The PDK used here is IHP SG13G2 with a modified .lib file: the timing, capacitance and power values were changed, while the .lef, .gds and wire RC files are unchanged. All results below are for the modified .lib, and differ from what the original PDK gives.

`config.mk`:
```
export PLATFORM = ihp-sg13g2
export DESIGN_NAME = jk_cmd_driver
export DESIGN_NICKNAME = d
export VERILOG_FILES = /design/src/rtl/jk_cmd_driver.sv
export SDC_FILE = /design/constraint.sdc
export NUM_CORES = 1
export LEC_CHECK = 0
export ABC_CLOCK_PERIOD_IN_PS = 2050
export BUFFER_PORTS_ARGS = -buffer_cell sg13g2_buf_2
export CAP_MARGIN = 25
export CORE_AREA = 20 20 83 86
export CTS_CLUSTER_SIZE = 6
export DETAILED_ROUTE_END_ITERATION = 6
export DIE_AREA = 0 0 103 106
export GPL_TIMING_DRIVEN = 1
export LIB_FILES = /design/modified/sg13g2_stdcell_typ_1p20V_25C.lib
export REMOVE_ABC_BUFFERS = 1
export SLEW_MARGIN = 20
export SYNTH_ARGS = -nofsm -noshare
export SYNTH_HDL_FRONTEND = slang
export SYNTH_SLANG_ARGS = --single-unit
export TNS_END_PERCENT = 10
```
`constraint.sdc`:
```
create_clock -name clk -period 2.05 [get_ports clk]
set_clock_uncertainty 0.05 [all_clocks]
set_input_delay 0.41 -clock clk [delete_from_list [all_inputs] [get_ports clk]]
set_output_delay 0.41 -clock clk [all_outputs]
set_load 0.05 [all_outputs]
```
`src/rtl/jk_cmd_driver.sv`:
```
// jk_cmd_driver: command front-end for a JK flip-flop cell.
// Drives j/k for a counted number of cycles, then checks q.
module jk_cmd_driver #(
  parameter int CNT_W = 4
) (
  input  logic             clk,
  input  logic             rst,
  input  logic             cmd_valid,
  output logic             cmd_ready,
  input  logic [1:0]       cmd_op,
  input  logic [CNT_W-1:0] cmd_cnt,
  input  logic             q_fb,
  input  logic             err_clr,
  output logic             j,
  output logic             k,
  output logic             busy,
  output logic             done,
  output logic             err
);

  typedef enum logic [1:0] {
    IDLE,
    DRIVE,
    CHECK
  } state_t;

  localparam logic [1:0] OP_HOLD   = 2'b00;
  localparam logic [1:0] OP_RESET  = 2'b01;
  localparam logic [1:0] OP_SET    = 2'b10;
  localparam logic [1:0] OP_TOGGLE = 2'b11;

  state_t           state;
  logic [CNT_W-1:0] rem;
  logic             exp_q;
  logic             exp_d;
  logic             acc;
  logic             last;

  assign cmd_ready = (state == IDLE);
  assign busy      = (state != IDLE);
  assign acc       = cmd_ready && cmd_valid;
  assign last      = (rem == CNT_W'(1));

  // Final q expected once the op has been applied cmd_cnt times
  always_comb begin
    exp_d = q_fb;
    unique case (cmd_op)
      OP_HOLD:   exp_d = q_fb;
      OP_RESET:  exp_d = 1'b0;
      OP_SET:    exp_d = 1'b1;
      OP_TOGGLE: exp_d = q_fb ^ cmd_cnt[0];
      default:   exp_d = q_fb;
    endcase
  end

  // Command FSM with registered j/k/done/err
  always_ff @(posedge clk or negedge rst) begin
    if (!rst) begin
      state <= IDLE;
      rem   <= '0;
      exp_q <= 1'b0;
      j     <= 1'b0;
      k     <= 1'b0;
      done  <= 1'b0;
      err   <= 1'b0;
    end else begin
      done <= 1'b0;
      if (err_clr) begin
        err <= 1'b0;
      end
      unique case (state)
        IDLE: begin
          if (acc) begin
            exp_q <= exp_d;
            if (cmd_cnt == '0) begin
              done <= 1'b1;
            end else begin
              state <= DRIVE;
              rem   <= cmd_cnt;
              j     <= cmd_op[1];
              k     <= cmd_op[0];
            end
          end
        end
        DRIVE: begin
          rem <= rem - CNT_W'(1);
          if (last) begin
            j     <= 1'b0;
            k     <= 1'b0;
            state <= CHECK;
          end
        end
        CHECK: begin
          done  <= 1'b1;
          state <= IDLE;
          // A mismatch overrides a same-edge clear
          if (q_fb != exp_q) begin
            err <= 1'b1;
          end
        end
        default: begin
          state <= IDLE;
          j     <= 1'b0;
          k     <= 1'b0;
        end
      endcase
    end
  end

endmodule

```
`ihp-sg13g2_excerpts/config.mk`:
```
# From ihp-sg13g2/config.mk (excerpt)
# The design's config.mk overrides what is set with ?=.
export DONT_USE_CELLS += \
sg13g2_lgcp_1 \
sg13g2_sighold \
sg13g2_slgcp_1 \
sg13g2_dfrbp_2
export CORE_MARGIN ?= 17.5
export PLACE_DENSITY ?= 0.65
export MIN_ROUTING_LAYER    ?= Metal2
export MAX_ROUTING_LAYER    ?= Metal5
```
`ihp-sg13g2_excerpts/tech.lef`:
```
# From ihp-sg13g2/lef/sg13g2_tech.lef (excerpt)
LAYER Metal2
  TYPE ROUTING ;
  DIRECTION VERTICAL ;
  PITCH 0.48 ;
  WIDTH 0.20 ;
END Metal2
LAYER Metal3
  TYPE ROUTING ;
  DIRECTION HORIZONTAL ;
  PITCH 0.42 ;
  WIDTH 0.20 ;
END Metal3
LAYER Metal4
  TYPE ROUTING ;
  DIRECTION VERTICAL ;
  PITCH 0.48 ;
  WIDTH 0.20 ;
END Metal4
LAYER Metal5
  TYPE ROUTING ;
  DIRECTION HORIZONTAL ;
  PITCH 0.42 ;
  WIDTH 0.20 ;
END Metal5
# From ihp-sg13g2/lef/sg13g2_stdcell.lef (excerpt)
SITE CoreSite
  CLASS CORE ;
  SIZE 0.48 BY 3.78 ;
END CoreSite
```
`ihp-sg13g2_excerpts/setRC.tcl`:
```
# From ihp-sg13g2/setRC.tcl (excerpt)
# kohm/um and pF/um, for estimates until the routed wires are extracted.
set_layer_rc -layer Metal2 -resistance 2.53519E-03 -capacitance 1.69121E-04
set_layer_rc -layer Metal3 -resistance 1.54329E-03 -capacitance 1.82832E-04
set_layer_rc -layer Metal4 -resistance 6.31424E-04 -capacitance 1.66454E-04
set_layer_rc -layer Metal5 -resistance 6.84051E-04 -capacitance 8.57431E-05
set_wire_rc -signal -resistance 2.07259E-03 -capacitance 1.73072E-04
set_wire_rc -clock -resistance 2.48603E-03 -capacitance 1.44812E-04
```
`ihp-sg13g2_excerpts/modified/cells.lib`:
```
/* modified .lib (not the original values) */
/* Excerpt of the modified library that the flow read. Cells: for some kinds of gate, the type with
   the most instances after synthesis of run 1. It also covers part of the worst setup path after
   synthesis of run 1. Delay tables are given for some arcs of that path, cut to the rows and
   columns near its slews and loads. Further tables are examples, with their first few index points
   only. Other cells, attributes and tables are omitted. */
/* /design/modified/sg13g2_stdcell_typ_1p20V_25C.lib (modified) */
library (sg13g2_stdcell_typ_1p20V_25C) {
  delay_model : table_lookup;
  capacitive_load_unit (1,pf);
  leakage_power_unit : "1pW";
  time_unit : "1ns";
  voltage_unit : "1V";
  input_threshold_pct_fall : 50;
  input_threshold_pct_rise : 50;
  nom_voltage : 1.2;
  output_threshold_pct_fall : 50;
  output_threshold_pct_rise : 50;
  slew_lower_threshold_pct_fall : 20;
  slew_lower_threshold_pct_rise : 20;
  slew_upper_threshold_pct_fall : 80;
  slew_upper_threshold_pct_rise : 80;
  power_lut_template (POWER_7x7ds1) {
    variable_1 : input_transition_time;
    variable_2 : total_output_net_capacitance;
  }
  lu_table_template (TIMING_DELAY_7x7ds1) {
    variable_1 : input_net_transition;
    variable_2 : total_output_net_capacitance;
  }
  power_lut_template (passive_POWER_7x1ds1) {
    variable_1 : input_transition_time;
  }
  cell (sg13g2_a21oi_1) {
    area : 9.072;
    cell_leakage_power : 66.3967;
    pin (Y) {
      direction : "output";
      function : "!((A1*A2)+B1)";
      timing () {
        related_pin : "A1";
        timing_sense : negative_unate;
        timing_type : combinational;
        cell_rise (TIMING_DELAY_7x7ds1) {
          index_1 ("0.0186, 0.0966");
          index_2 ("0.001, 0.0234");
          values ( \
            "0.0304916, 0.116157", \
            "0.0472211, 0.137255" \
          );
        }
      }
    }
    pin (A1) {
      direction : "input";
      capacitance : 0.00440032;
      rise_capacitance : 0.00435944;
      fall_capacitance : 0.0044412;
    }
    pin (A2) {
      direction : "input";
      capacitance : 0.00445226;
      rise_capacitance : 0.0045199;
      fall_capacitance : 0.00438461;
    }
    pin (B1) {
      direction : "input";
      capacitance : 0.0042023;
      rise_capacitance : 0.00430525;
      fall_capacitance : 0.00409937;
    }
  }
  cell (sg13g2_buf_8) {
    area : 23.5872;
    cell_leakage_power : 602.64;
    pin (X) {
      direction : "output";
      function : "A";
      timing () {
        related_pin : "A";
        timing_sense : positive_unate;
        timing_type : combinational;
        cell_rise (TIMING_DELAY_7x7ds1) {
          index_1 ("0.0186, 0.0966, 0.174");
          index_2 ("0.001, 0.1872, 0.312");
          values ( \
            "0.0608987, 0.140295, 0.18811", \
            "0.10211, 0.182788, 0.23044", \
            "0.128921, 0.211739, 0.259289" \
          );
        }
      }
    }
    pin (A) {
      direction : "input";
      capacitance : 0.0093367;
      rise_capacitance : 0.00949265;
      fall_capacitance : 0.00918076;
    }
  }
  cell (sg13g2_dfrbpq_1) {
    area : 48.9888;
    cell_leakage_power : 408.413;
    pin (Q) {
      direction : "output";
      function : "IQ";
      timing () {
        related_pin : "CLK";
        timing_sense : non_unate;
        timing_type : rising_edge;
        cell_rise (TIMING_DELAY_7x7ds1) {
          index_1 ("0.0186, 0.0966");
          index_2 ("0.001, 0.0234, 0.039");
          values ( \
            "0.090661, 0.128502, 0.153626", \
            "0.112452, 0.150627, 0.175818" \
          );
        }
      }
    }
    pin (CLK) {
      direction : "input";
      capacitance : 0.00393295;
      rise_capacitance : 0.00421648;
      fall_capacitance : 0.00360216;
      internal_power () {
        rise_power (passive_POWER_7x1ds1) {
          index_1 ("0.0186, 0.0966");
          values ( \
            "0.00905838, 0.00874161" \
          );
        }
      }
    }
    pin (D) {
      direction : "input";
      capacitance : 0.00201586;
      rise_capacitance : 0.00200153;
      fall_capacitance : 0.0020302;
    }
    pin (RESET_B) {
      direction : "input";
      capacitance : 0.00722306;
      rise_capacitance : 0.00723716;
      fall_capacitance : 0.0072113;
    }
    ff (IQ,IQN) {
      clear : "RESET_B'";
      clocked_on : "CLK";
      next_state : "D";
    }
  }
  cell (sg13g2_inv_1) {
    area : 5.4432;
    cell_leakage_power : 49.7725;
    pin (Y) {
      direction : "output";
      function : "!(A)";
      timing () {
        related_pin : "A";
        timing_sense : negative_unate;
        timing_type : combinational;
        cell_rise (TIMING_DELAY_7x7ds1) {
          index_1 ("0.0186, 0.0966, 0.174");
          index_2 ("0.001, 0.0234");
          values ( \
            "0.013984, 0.0577299", \
            "0.0270867, 0.0866177", \
            "0.0336323, 0.1095" \
          );
        }
      }
    }
    pin (A) {
      direction : "input";
      capacitance : 0.00398576;
      rise_capacitance : 0.00405769;
      fall_capacitance : 0.00391384;
    }
  }
  cell (sg13g2_mux2_1) {
    area : 18.144;
    cell_leakage_power : 266.046;
    pin (X) {
      direction : "output";
      function : "(!S*A0)+(S*A1)";
      timing () {
        related_pin : "A0";
        timing_sense : positive_unate;
        timing_type : combinational;
        cell_rise (TIMING_DELAY_7x7ds1) {
          index_1 ("0.0186, 0.0966");
          index_2 ("0.001, 0.0234, 0.039");
          values ( \
            "0.0637652, 0.120764, 0.156591", \
            "0.0924288, 0.149696, 0.185601" \
          );
        }
      }
    }
    pin (A0) {
      direction : "input";
      capacitance : 0.00400399;
      rise_capacitance : 0.00406513;
      fall_capacitance : 0.00394284;
    }
    pin (A1) {
      direction : "input";
      capacitance : 0.00415384;
      rise_capacitance : 0.00421474;
      fall_capacitance : 0.00409294;
    }
    pin (S) {
      direction : "input";
      capacitance : 0.00727245;
      rise_capacitance : 0.00733909;
      fall_capacitance : 0.0072058;
    }
  }
  cell (sg13g2_nand2_1) {
    area : 7.2576;
    cell_leakage_power : 68.2463;
    pin (Y) {
      direction : "output";
      function : "!(A*B)";
      timing () {
        related_pin : "A";
        timing_sense : negative_unate;
        timing_type : combinational;
        cell_rise (TIMING_DELAY_7x7ds1) {
          index_1 ("0.0186, 0.0966");
          index_2 ("0.001, 0.0234, 0.039");
          values ( \
            "0.0247626, 0.0946777, 0.141805", \
            "0.0476391, 0.141169, 0.189977" \
          );
        }
      }
    }
    pin (A) {
      direction : "input";
      capacitance : 0.00352083;
      rise_capacitance : 0.00357172;
      fall_capacitance : 0.00346995;
    }
    pin (B) {
      direction : "input";
      capacitance : 0.00363331;
      rise_capacitance : 0.00377716;
      fall_capacitance : 0.00348944;
    }
  }
  cell (sg13g2_nor2_1) {
    area : 7.2576;
    cell_leakage_power : 51.4126;
    pin (Y) {
      direction : "output";
      function : "!(A+B)";
      internal_power () {
        related_pin : "B";
        rise_power (POWER_7x7ds1) {
          index_1 ("0.0186, 0.0966");
          index_2 ("0.001, 0.0234");
          values ( \
            "0.00225438, 0.00267604", \
            "0.00217019, 0.00242041" \
          );
        }
      }
    }
    pin (A) {
      direction : "input";
      capacitance : 0.003588;
      rise_capacitance : 0.00355437;
      fall_capacitance : 0.00362163;
    }
    pin (B) {
      direction : "input";
      capacitance : 0.00344449;
      rise_capacitance : 0.00353147;
      fall_capacitance : 0.0033575;
    }
  }
  cell (sg13g2_nor2b_1) {
    area : 9.072;
    pin (Y) {
      direction : "output";
      function : "!(A+!B_N)";
      timing () {
        related_pin : "A";
        timing_sense : negative_unate;
        timing_type : combinational;
        cell_fall (TIMING_DELAY_7x7ds1) {
          index_1 ("0.0186, 0.0966, 0.174");
          index_2 ("0.001, 0.0234, 0.039");
          values ( \
            "0.02427, 0.0818209, 0.120114", \
            "0.0478179, 0.132965, 0.174584", \
            "0.0604742, 0.171107, 0.219972" \
          );
        }
      }
    }
    pin (A) {
      direction : "input";
      capacitance : 0.00344971;
      rise_capacitance : 0.00353691;
      fall_capacitance : 0.0033625;
    }
    pin (B_N) {
      direction : "input";
      capacitance : 0.0026738;
      rise_capacitance : 0.00270943;
      fall_capacitance : 0.00263817;
    }
  }
  cell (sg13g2_nor3_1) {
    area : 9.072;
    pin (Y) {
      direction : "output";
      function : "!(A+B+C)";
      timing () {
        related_pin : "B";
        timing_sense : negative_unate;
        timing_type : combinational;
        cell_rise (TIMING_DELAY_7x7ds1) {
          index_1 ("0.0186, 0.0966, 0.174");
          index_2 ("0.001, 0.0234");
          values ( \
            "0.079175, 0.299883", \
            "0.107096, 0.331772", \
            "0.12479, 0.360898" \
          );
        }
      }
    }
    pin (A) {
      direction : "input";
      capacitance : 0.00355296;
      rise_capacitance : 0.00350475;
      fall_capacitance : 0.00360115;
    }
    pin (B) {
      direction : "input";
      capacitance : 0.00356627;
      rise_capacitance : 0.00355493;
      fall_capacitance : 0.00357762;
    }
    pin (C) {
      direction : "input";
      capacitance : 0.00342054;
      rise_capacitance : 0.00351189;
      fall_capacitance : 0.00332918;
    }
  }
  cell (sg13g2_nor3_2) {
    area : 16.3296;
    pin (Y) {
      direction : "output";
      function : "!(A+B+C)";
      timing () {
        related_pin : "C";
        timing_sense : negative_unate;
        timing_type : combinational;
        cell_fall (TIMING_DELAY_7x7ds1) {
          index_1 ("0.0966, 0.174");
          index_2 ("0.001, 0.0468");
          values ( \
            "0.0481635, 0.134822", \
            "0.0603736, 0.173379" \
          );
        }
      }
    }
    pin (A) {
      direction : "input";
      capacitance : 0.00679643;
      rise_capacitance : 0.00671881;
      fall_capacitance : 0.00687405;
    }
    pin (B) {
      direction : "input";
      capacitance : 0.00678712;
      rise_capacitance : 0.00678518;
      fall_capacitance : 0.00678906;
    }
    pin (C) {
      direction : "input";
      capacitance : 0.00657478;
      rise_capacitance : 0.00677692;
      fall_capacitance : 0.00637264;
    }
  }
  cell (sg13g2_nor4_2) {
    area : 21.7728;
    pin (Y) {
      direction : "output";
      function : "!(A+B+C+D)";
      timing () {
        related_pin : "A";
        timing_sense : negative_unate;
        timing_type : combinational;
        cell_rise (TIMING_DELAY_7x7ds1) {
          index_1 ("0.0186, 0.0966");
          index_2 ("0.001, 0.0468");
          values ( \
            "0.123436, 0.428587", \
            "0.151693, 0.457453" \
          );
        }
      }
    }
    pin (A) {
      direction : "input";
      capacitance : 0.00679548;
      rise_capacitance : 0.00671697;
      fall_capacitance : 0.00687397;
    }
    pin (B) {
      direction : "input";
      capacitance : 0.00674625;
      rise_capacitance : 0.00672578;
      fall_capacitance : 0.00676671;
    }
    pin (C) {
      direction : "input";
      capacitance : 0.00669303;
      rise_capacitance : 0.00672618;
      fall_capacitance : 0.00665988;
    }
    pin (D) {
      direction : "input";
      capacitance : 0.00653008;
      rise_capacitance : 0.00674804;
      fall_capacitance : 0.00631213;
    }
  }
  cell (sg13g2_o21ai_1) {
    area : 9.072;
    cell_leakage_power : 97.5128;
    pin (Y) {
      direction : "output";
      function : "!((A1+A2)*B1)";
      timing () {
        related_pin : "A1";
        timing_sense : negative_unate;
        timing_type : combinational;
        cell_rise (TIMING_DELAY_7x7ds1) {
          index_1 ("0.0186, 0.0966, 0.174");
          index_2 ("0.001, 0.0234");
          values ( \
            "0.0494627, 0.165484", \
            "0.0705577, 0.189464", \
            "0.0842742, 0.209986" \
          );
        }
      }
      internal_power () {
        related_pin : "B1";
        rise_power (POWER_7x7ds1) {
          index_1 ("0.0186, 0.0966");
          index_2 ("0.001, 0.0234, 0.039");
          values ( \
            "0.00184697, 0.00240706, 0.00239875", \
            "0.00167971, 0.00214965, 0.00219215" \
          );
        }
      }
    }
    pin (A1) {
      direction : "input";
      capacitance : 0.00343898;
      rise_capacitance : 0.00353346;
      fall_capacitance : 0.0033445;
    }
    pin (A2) {
      direction : "input";
      capacitance : 0.00340741;
      rise_capacitance : 0.00359809;
      fall_capacitance : 0.00321673;
    }
    pin (B1) {
      direction : "input";
      capacitance : 0.00327382;
      rise_capacitance : 0.00336561;
      fall_capacitance : 0.00318203;
    }
  }
  cell (sg13g2_or4_1) {
    area : 14.5152;
    cell_leakage_power : 68.26;
    pin (X) {
      direction : "output";
      function : "(A+B+C+D)";
      timing () {
        related_pin : "A";
        timing_sense : positive_unate;
        timing_type : combinational;
        cell_rise (TIMING_DELAY_7x7ds1) {
          index_1 ("0.0186, 0.0966");
          index_2 ("0.001, 0.0234, 0.039");
          values ( \
            "0.055391, 0.112497, 0.148728", \
            "0.0907166, 0.147697, 0.183941" \
          );
        }
      }
    }
    pin (A) {
      direction : "input";
      capacitance : 0.00367475;
      rise_capacitance : 0.00369345;
      fall_capacitance : 0.00365605;
    }
    pin (B) {
      direction : "input";
      capacitance : 0.00354595;
      rise_capacitance : 0.0035958;
      fall_capacitance : 0.00349613;
    }
    pin (C) {
      direction : "input";
      capacitance : 0.00349943;
      rise_capacitance : 0.00357183;
      fall_capacitance : 0.00342706;
    }
    pin (D) {
      direction : "input";
      capacitance : 0.00338285;
      rise_capacitance : 0.00353093;
      fall_capacitance : 0.00323477;
    }
  }
  cell (sg13g2_xnor2_1) {
    area : 14.5152;
    cell_leakage_power : 120.756;
    pin (Y) {
      direction : "output";
      function : "!(A^B)";
      timing () {
        related_pin : "A";
        timing_sense : non_unate;
        timing_type : combinational;
        cell_rise (TIMING_DELAY_7x7ds1) {
          index_1 ("0.0186, 0.0966, 0.174");
          index_2 ("0.001, 0.0234, 0.039");
          values ( \
            "0.0391652, 0.134219, 0.19897", \
            "0.0589952, 0.15738, 0.222393", \
            "0.071314, 0.177384, 0.242959" \
          );
        }
      }
    }
    pin (A) {
      direction : "input";
      capacitance : 0.00719589;
      rise_capacitance : 0.00723837;
      fall_capacitance : 0.00715341;
    }
    pin (B) {
      direction : "input";
      capacitance : 0.00651304;
      rise_capacitance : 0.0065403;
      fall_capacitance : 0.00648577;
    }
  }
}
```
# results with the modified .lib
# Cells and area after synthesis of run 1, for the excerpt's cell types
# synth_cell_usage
cell_type	n	area_um2
dfrbpq_1	11	538.9
nor2_1	9	65.3
o21ai_1	7	63.5
nand2_1	7	50.8
a21oi_1	6	54.4
inv_1	5	27.2
nor2b_1	3	27.2
nor4_2	2	43.5
buf_8	1	23.6
mux2_1	1	18.1
nor3_2	1	16.3
or4_1	1	14.5
xnor2_1	1	14.5
nor3_1	1	9.1
other types (8)	13	134.2
all cells	69	1101.2

# Cell delays on the worst setup path before layout of run 1
# Ideal clock, no wire load.
# synth_path_start
kind	input -> register
input_arrival_ns	0.4100
# synth_arcs
cell_type	arc	edge_in_out	in_slew_ns	load_cap_pF	cell_delay_ns	t_out_ns
nor4_2	A->Y	fall->rise	0.0000	0.0113	0.1853	0.5953
nor3_2	C->Y	rise->fall	0.1720	0.0150	0.0944	0.6897
nor3_1	B->Y	fall->rise	0.0660	0.0035	0.1214	0.8111
nor2b_1	A->Y	rise->fall	0.0986	0.0020	0.0521	0.8632
# synth_capture
arrival_time_ns	0.8632
required_time_ns	1.9290
setup_slack_ns	1.0658

# results with the modified .lib
==> impl_metrics.toml, run 1 <==
[status]
status = "complete, no violations"

[synthesis]
synth.largest_area_cell = "dfrbpq_1"
syn_inst = 69
synthTopCellsByArea = "dfrbpq_1 49%, nor2_1 5.9%, o21ai_1 5.8%"
syn_area_per_cell_um2 = 15.96
yosys_most_used_dff = "dfrbpq_1"
yosysMostFrequentCell = "dfrbpq_1"
netlist.area_leader.share_pct = 48.93
ys_ff_latch = 11
synth_area_mm2 = 0.001101
synth_commonest_cells = "11 x dfrbpq_1, 9 x nor2_1, 7 x nand2_1, 7 x o21ai_1, 6 x a21oi_1"
seq_area_frac_synth_pct = 48.93
ys.warnings.count = 1
synth_cell_types = 22

[worst_setup_path]
worst_path_max_delay_cell = "dfrbpq_1"
worstPathRequired_ns = 1.59
critPathLaunchType = "register"
crit_family = "buffers and inverters"
crit_chain = "buf_1, or2_2, inv_2, buf_2"
crit_path_max_incr_delay_ns = 0.15
worstPathMaxFanout = 6
path_class = "register to output port"
cp-end-kind = "output port"
worstPathArrival_ns = 0.77
critical_path_buf_inv_count = 3

[power_and_ir_drop]
p_clk_share_pct = 13.4
p_comb_share_pct = 37.4
power.density_mw_per_mm2 = 617.5
leakagePower_uw = 0.1549
seqPwrFrac_pct = 49.1
totalPowerFinal_uw = 789.9
switching_power_uw = 290.7
switching_share_pct = 36.80
vdd_ir_drop_max_mv = 2.614
internal_power_uw = 499.0

[drt]
metal4WireLength_um = 7
wl_metal3_um = 1049
num_vias = 527
drtIter0Drc = 34
metal2Wirelength_um = 982
wire_per_inst_um = 22.66
post-route-drc-count = 0
drt-total-wl_um = 2039
via_per_inst = 5.856
antenna_left = 0
firstDrtPassIters = 3

[run]
max_cap_viol_count = 0

[timing]
finalCriticalPeriod_ns = 1.233
hold_viol_final = 0
grt_setup_unrepaired = "false"
tightest_slew_ns = 0.2882
fmax_mhz = 810.9
period_share_pct = 60.15
holdWs_ns = 0.1548
drv_slew = 0
slew_headroom_pct = 88.51
fin_tns_setup_ns = 0
drv_fanout = 0
setup_viol = 0

[clocking]
cts_htree_levels = 1
cts_tree = "built"
cts.sinks = 11
root_buffer = "buf_2"
cts_buffers = 3
clkTransAtPathRegs_ns = 0.08
insertion_delay_ns = 0.19
cts_resized = 0
holdBufCountCts = 0
cts_setup_buffers = 0
cts_buffer_depth = 2

[finish]
nets = 102
final_util_pct = 33.89
area_delta_synth_final_pct = 16.14
stdcell_area_mm2 = 0.001279
final_layout_size_suffix_gt1_share_pct = 27.78
num_antenna_cells = 0

[global_route]
grt_max_degree = 9
grt_pass1_wl_um = 3319
grt_use_total_pct = 2.745
gr-total-overflow = 0
antenna_found_initial = 0
grt_pass1_vias = 572

[placed_design]
port_buffers = 16
place_congestion = 0.5300
place_area_mm2 = 0.001237
dpl.hpwl_um = 1729

[floorplan]
core_mm2 = 0.003774
die_width_um = 103
num_tap_cells = 0
dieArea_mm2 = 0.01092
rows = 16
die_y_um = 106
start_util_pct = 29.18
ios = 17

[min_path]
hp-class = "register to register"
cells in the final DEF, fill, tap and decap left out, types with 2 or more instances in the layout:
cell       n
nor4_2     2
a22oi_1    3
buf_1      2
o21ai_1    7
nor2_1     9
nand2b_1   3
buf_2     19
dfrbpq_1  11
nand3_1    2
nand2_1    7
nor2b_1    3
inv_1      5
a21oi_1    6
stage by stage:
| stage | worst slack (ns) | std cells |
|---|---|---|
| 6_report | 0.8168 | 90 |
| 5_1_grt | 0.7548 | 90 |
| 4_1_cts | 0.8038 | 90 |
| 3_5_place_dp | 0.8992 | 86 |
| 3_3_place_gp | 0.9293 | 86 |
| 2_1_floorplan | 1.066 | 68 |
final timing paths:
check / depth (start not counted) / slack, ns / end / from
hold / removal: 2 / 0.15 / k / k
hold reg to reg: 2 / 0.15 / k / k
setup / recovery: 4 / 0.82 / cmd_ready / state[1]
min in group asynchronous: 1 / 0.35 / k / rst
max in group asynchronous: 2 / 1.26 / rem[3] / rst
setup reg to reg: 6 / 1.14 / j / state[1]
flip-flops by register name, indices dropped and copies added, names as in the netlist:
register,flops
j,1
err,1
done,1
state,2
rem,4
k,1
exp_q,1
cell families (layout without fill, tap and decap cells):
logic type / count (synthesis) / after routing / share of synthesized area [%]
buf+inv: 7 / 28 / 5.272
xor+xnor: 1 / 1 / 1.318
mux: 1 / 1 / 1.648
compound gates: 17 / 17 / 14.82
flops: 11 / 11 / 48.93
simple gates: 32 / 32 / 28.01
power groups by stage:
stage / Combinational, µW / Sequential, µW / Clock [µW]
after global placement: 298 / 393 / 0
after global routing: 321 / 396 / 115
final: 296 / 388 / 106
after floorplan: 194 / 412 / 0
after CTS: 300 / 389 / 109
after detailed placement: 299 / 395 / 0
cell type report:
| type | instances | area (µm²) |
|---|---|---|
| timing repair buffer | 18 | 159.7 |
| clock buffer | 4 | 41.73 |
| multi-input combinational | 51 | 504.4 |
| sequential | 11 | 538.9 |
| fill | 267 | 2495 |
| inverter | 6 | 34.47 |
worst min-delay path: stages, from the launching register on:
cell and delay [ns]:
dfrbpq_1 0.12, nand2_1 0.04, o21ai_1 0.04
metal layers:
layer | GRT usage, % | up-vias | part of all wire (%)
Metal1 | - | 286 | -
Metal2 | 6.391 | 237 | 48
Metal3 | 4.806 | 4 | 51
Metal4 | 0 | 0 | 0.34
Metal5 | 0 | - | 0
Power figures use the tool's default switching activity.
==> run 2: changes to the inputs <==
Settings changed: ABC_CLOCK_PERIOD_IN_PS 2050 to 1200.
Clock period 2.05 ns to 1.2 ns, I/O delays scaled along.
# results with the modified .lib
==> impl_metrics.toml, run 2 (same netlist as run 1, synthesis figures left out) <==
[timing]
finalCriticalPeriod_ns = 0.9492
slew_headroom_pct = 89.90
fin_tns_setup_ns = 0
period_share_pct = 79.10
setup_viol = 0
drv_fanout = 0
fmax_mhz = 1054
grt_setup_unrepaired = "false"
hold_viol_final = 0
tightest_slew_ns = 0.2532
fin_ws_ns = 0.2508
drv_slew = 0

[worst_setup_path]
setup.worst_path.start = "state[0]"
crit_family = "buffers and inverters"
cp-end-kind = "output port"
worstPathMaxFanout = 8
reg2reg_setup_slack_ns = 0.39
cp.depth = 3
endpoint = "cmd_ready"
worstPathArrival_ns = 0.66
reg2regPathDepth = 5
rr_startpoint = "state[0]"
path_class = "register to output port"
reg2reg_to = "rem[2]"
critical_path_buf_inv_count = 2
crit_path_max_incr_delay_ns = 0.16
crit_chain = "or2_2, inv_2, buf_2"
critPathLaunchType = "register"
worstPathRequired_ns = 0.91
worst_path_max_delay_cell = "dfrbpq_1"

[finish]
final_common_cell = "buf_2"
top_regs = "rem x4, state x2"
layout_common_cells = "20 x buf_2, 11 x dfrbpq_1, 9 x nor2_1, 7 x nand2_1, 7 x o21ai_1"
final_layout_size_suffix_gt1_share_pct = 28.89
largest_register_ffs = 4
num_antenna_cells = 0
fill_cells = 267
area_delta_synth_final_pct = 16.31
nets = 102
regMostFlops = "rem"
final_util_pct = 33.94

[global_route]
use_metal2_pct = 6.483
busiest_layer = "Metal2"
grt_max_degree = 9
antenna_found_initial = 0
grt_use_metal4_pct = 0
gr-total-overflow = 0
grt_pass1_vias = 597
metal3_usage_pct = 4.872
grt_pass1_wl_um = 3398
grt_use_total_pct = 2.784

[placed_design]
dpl.hpwl_um = 1686
port_buffers = 16
place_congestion = 0.5262
place_ws_ns = 0.2268

[drt]
antenna_left = 0
firstDrtPassIters = 4
num_vias = 522
drt-total-wl_um = 2017
post-route-drc-count = 0
wire_per_inst_um = 22.41
drtIter0Drc = 17
via_per_inst = 5.800

[status]
status = "complete, no violations"

[floorplan]
core_mm2 = 0.003774
start_util_pct = 29.18
die_width_um = 103
die_y_um = 106
rows = 16
num_tap_cells = 0
dieArea_mm2 = 0.01092
ios = 17

[clocking]
cts_buffer_depth = 2
cts_htree_levels = 1
cts_tree = "built"
cts_setup_buffers = 0
cts_buffers = 3
holdBufCountCts = 0
insertion_delay_ns = 0.19
cts.sinks = 11
cts_resized = 0
clkTransAtPathRegs_ns = 0.08
root_buffer = "buf_2"

[power_and_ir_drop]
vdd_ir_drop_max_mv = 3.649
leakagePower_uw = 0.1549
power.density_mw_per_mm2 = 1058

[min_path]
hp-class = "register to register"

[run]
max_cap_viol_count = 0
run 2: cell types whose count changed in the layout (fill, tap and decap cells not counted):
cell,delta
buf_2,+1
buf_1,-1
run 2: worst min-delay path by stage:
stage,start,to,slack [ns],depth (start not counted)
finish,err,err,0.16,2
global route,rst,rem[0],0.16,1
global placement,err,err,0.14,2
detailed placement,j,j,0.14,2
CTS,j,j,0.16,2
floorplan,rem[2],rem[2],0.14,2
run 2: power breakdown:
| part | internal (µW) | switching [µW] | total, µW |
|---|---|---|---|
| registers | 562 | 103 | 665 |
| logic | 200 | 311 | 511 |
| clock network | 91.1 | 88.1 | 179 |
run 2: area by class of cell:
class	instances	area (µm²)	area share (%)
flip-flops and latches	11	538.9	42.07
repair buffers	18	161.5	12.61
clock buffers	4	41.73	3.258
multi-input cells	51	504.4	39.38
inverters	6	34.47	2.691
run 2: per-stage QoR:
stage	area [µm²]	hold WS [ns]	total power, µW	std cells
3_3_place_gp	1239	0.1399	1185	86
6_report	1281	0.1571	1355	90
2_1_floorplan	1078	0.1418	1036	68
4_1_cts	1281	0.1570	1366	90
5_1_grt	1281	0.1558	1441	90
3_5_place_dp	1239	0.1427	1190	86
run 2: metal layers:
metal | wire length (µm) | vias up | share of wire, %
Metal5 | 0 | - | 0
Metal4 | 0 | 0 | 0
Metal3 | 1030 | 0 | 51
Metal2 | 986 | 236 | 49
Metal1 | - | 286 | -
run 2: worst register-to-register path, stage by stage, from the launching register on:
cell and delay (ns):
dfrbpq_1 0.16, or2_2 0.15, inv_2 0.02, nand3_1 0.22, nand3_1 0.11, o21ai_1 0.04
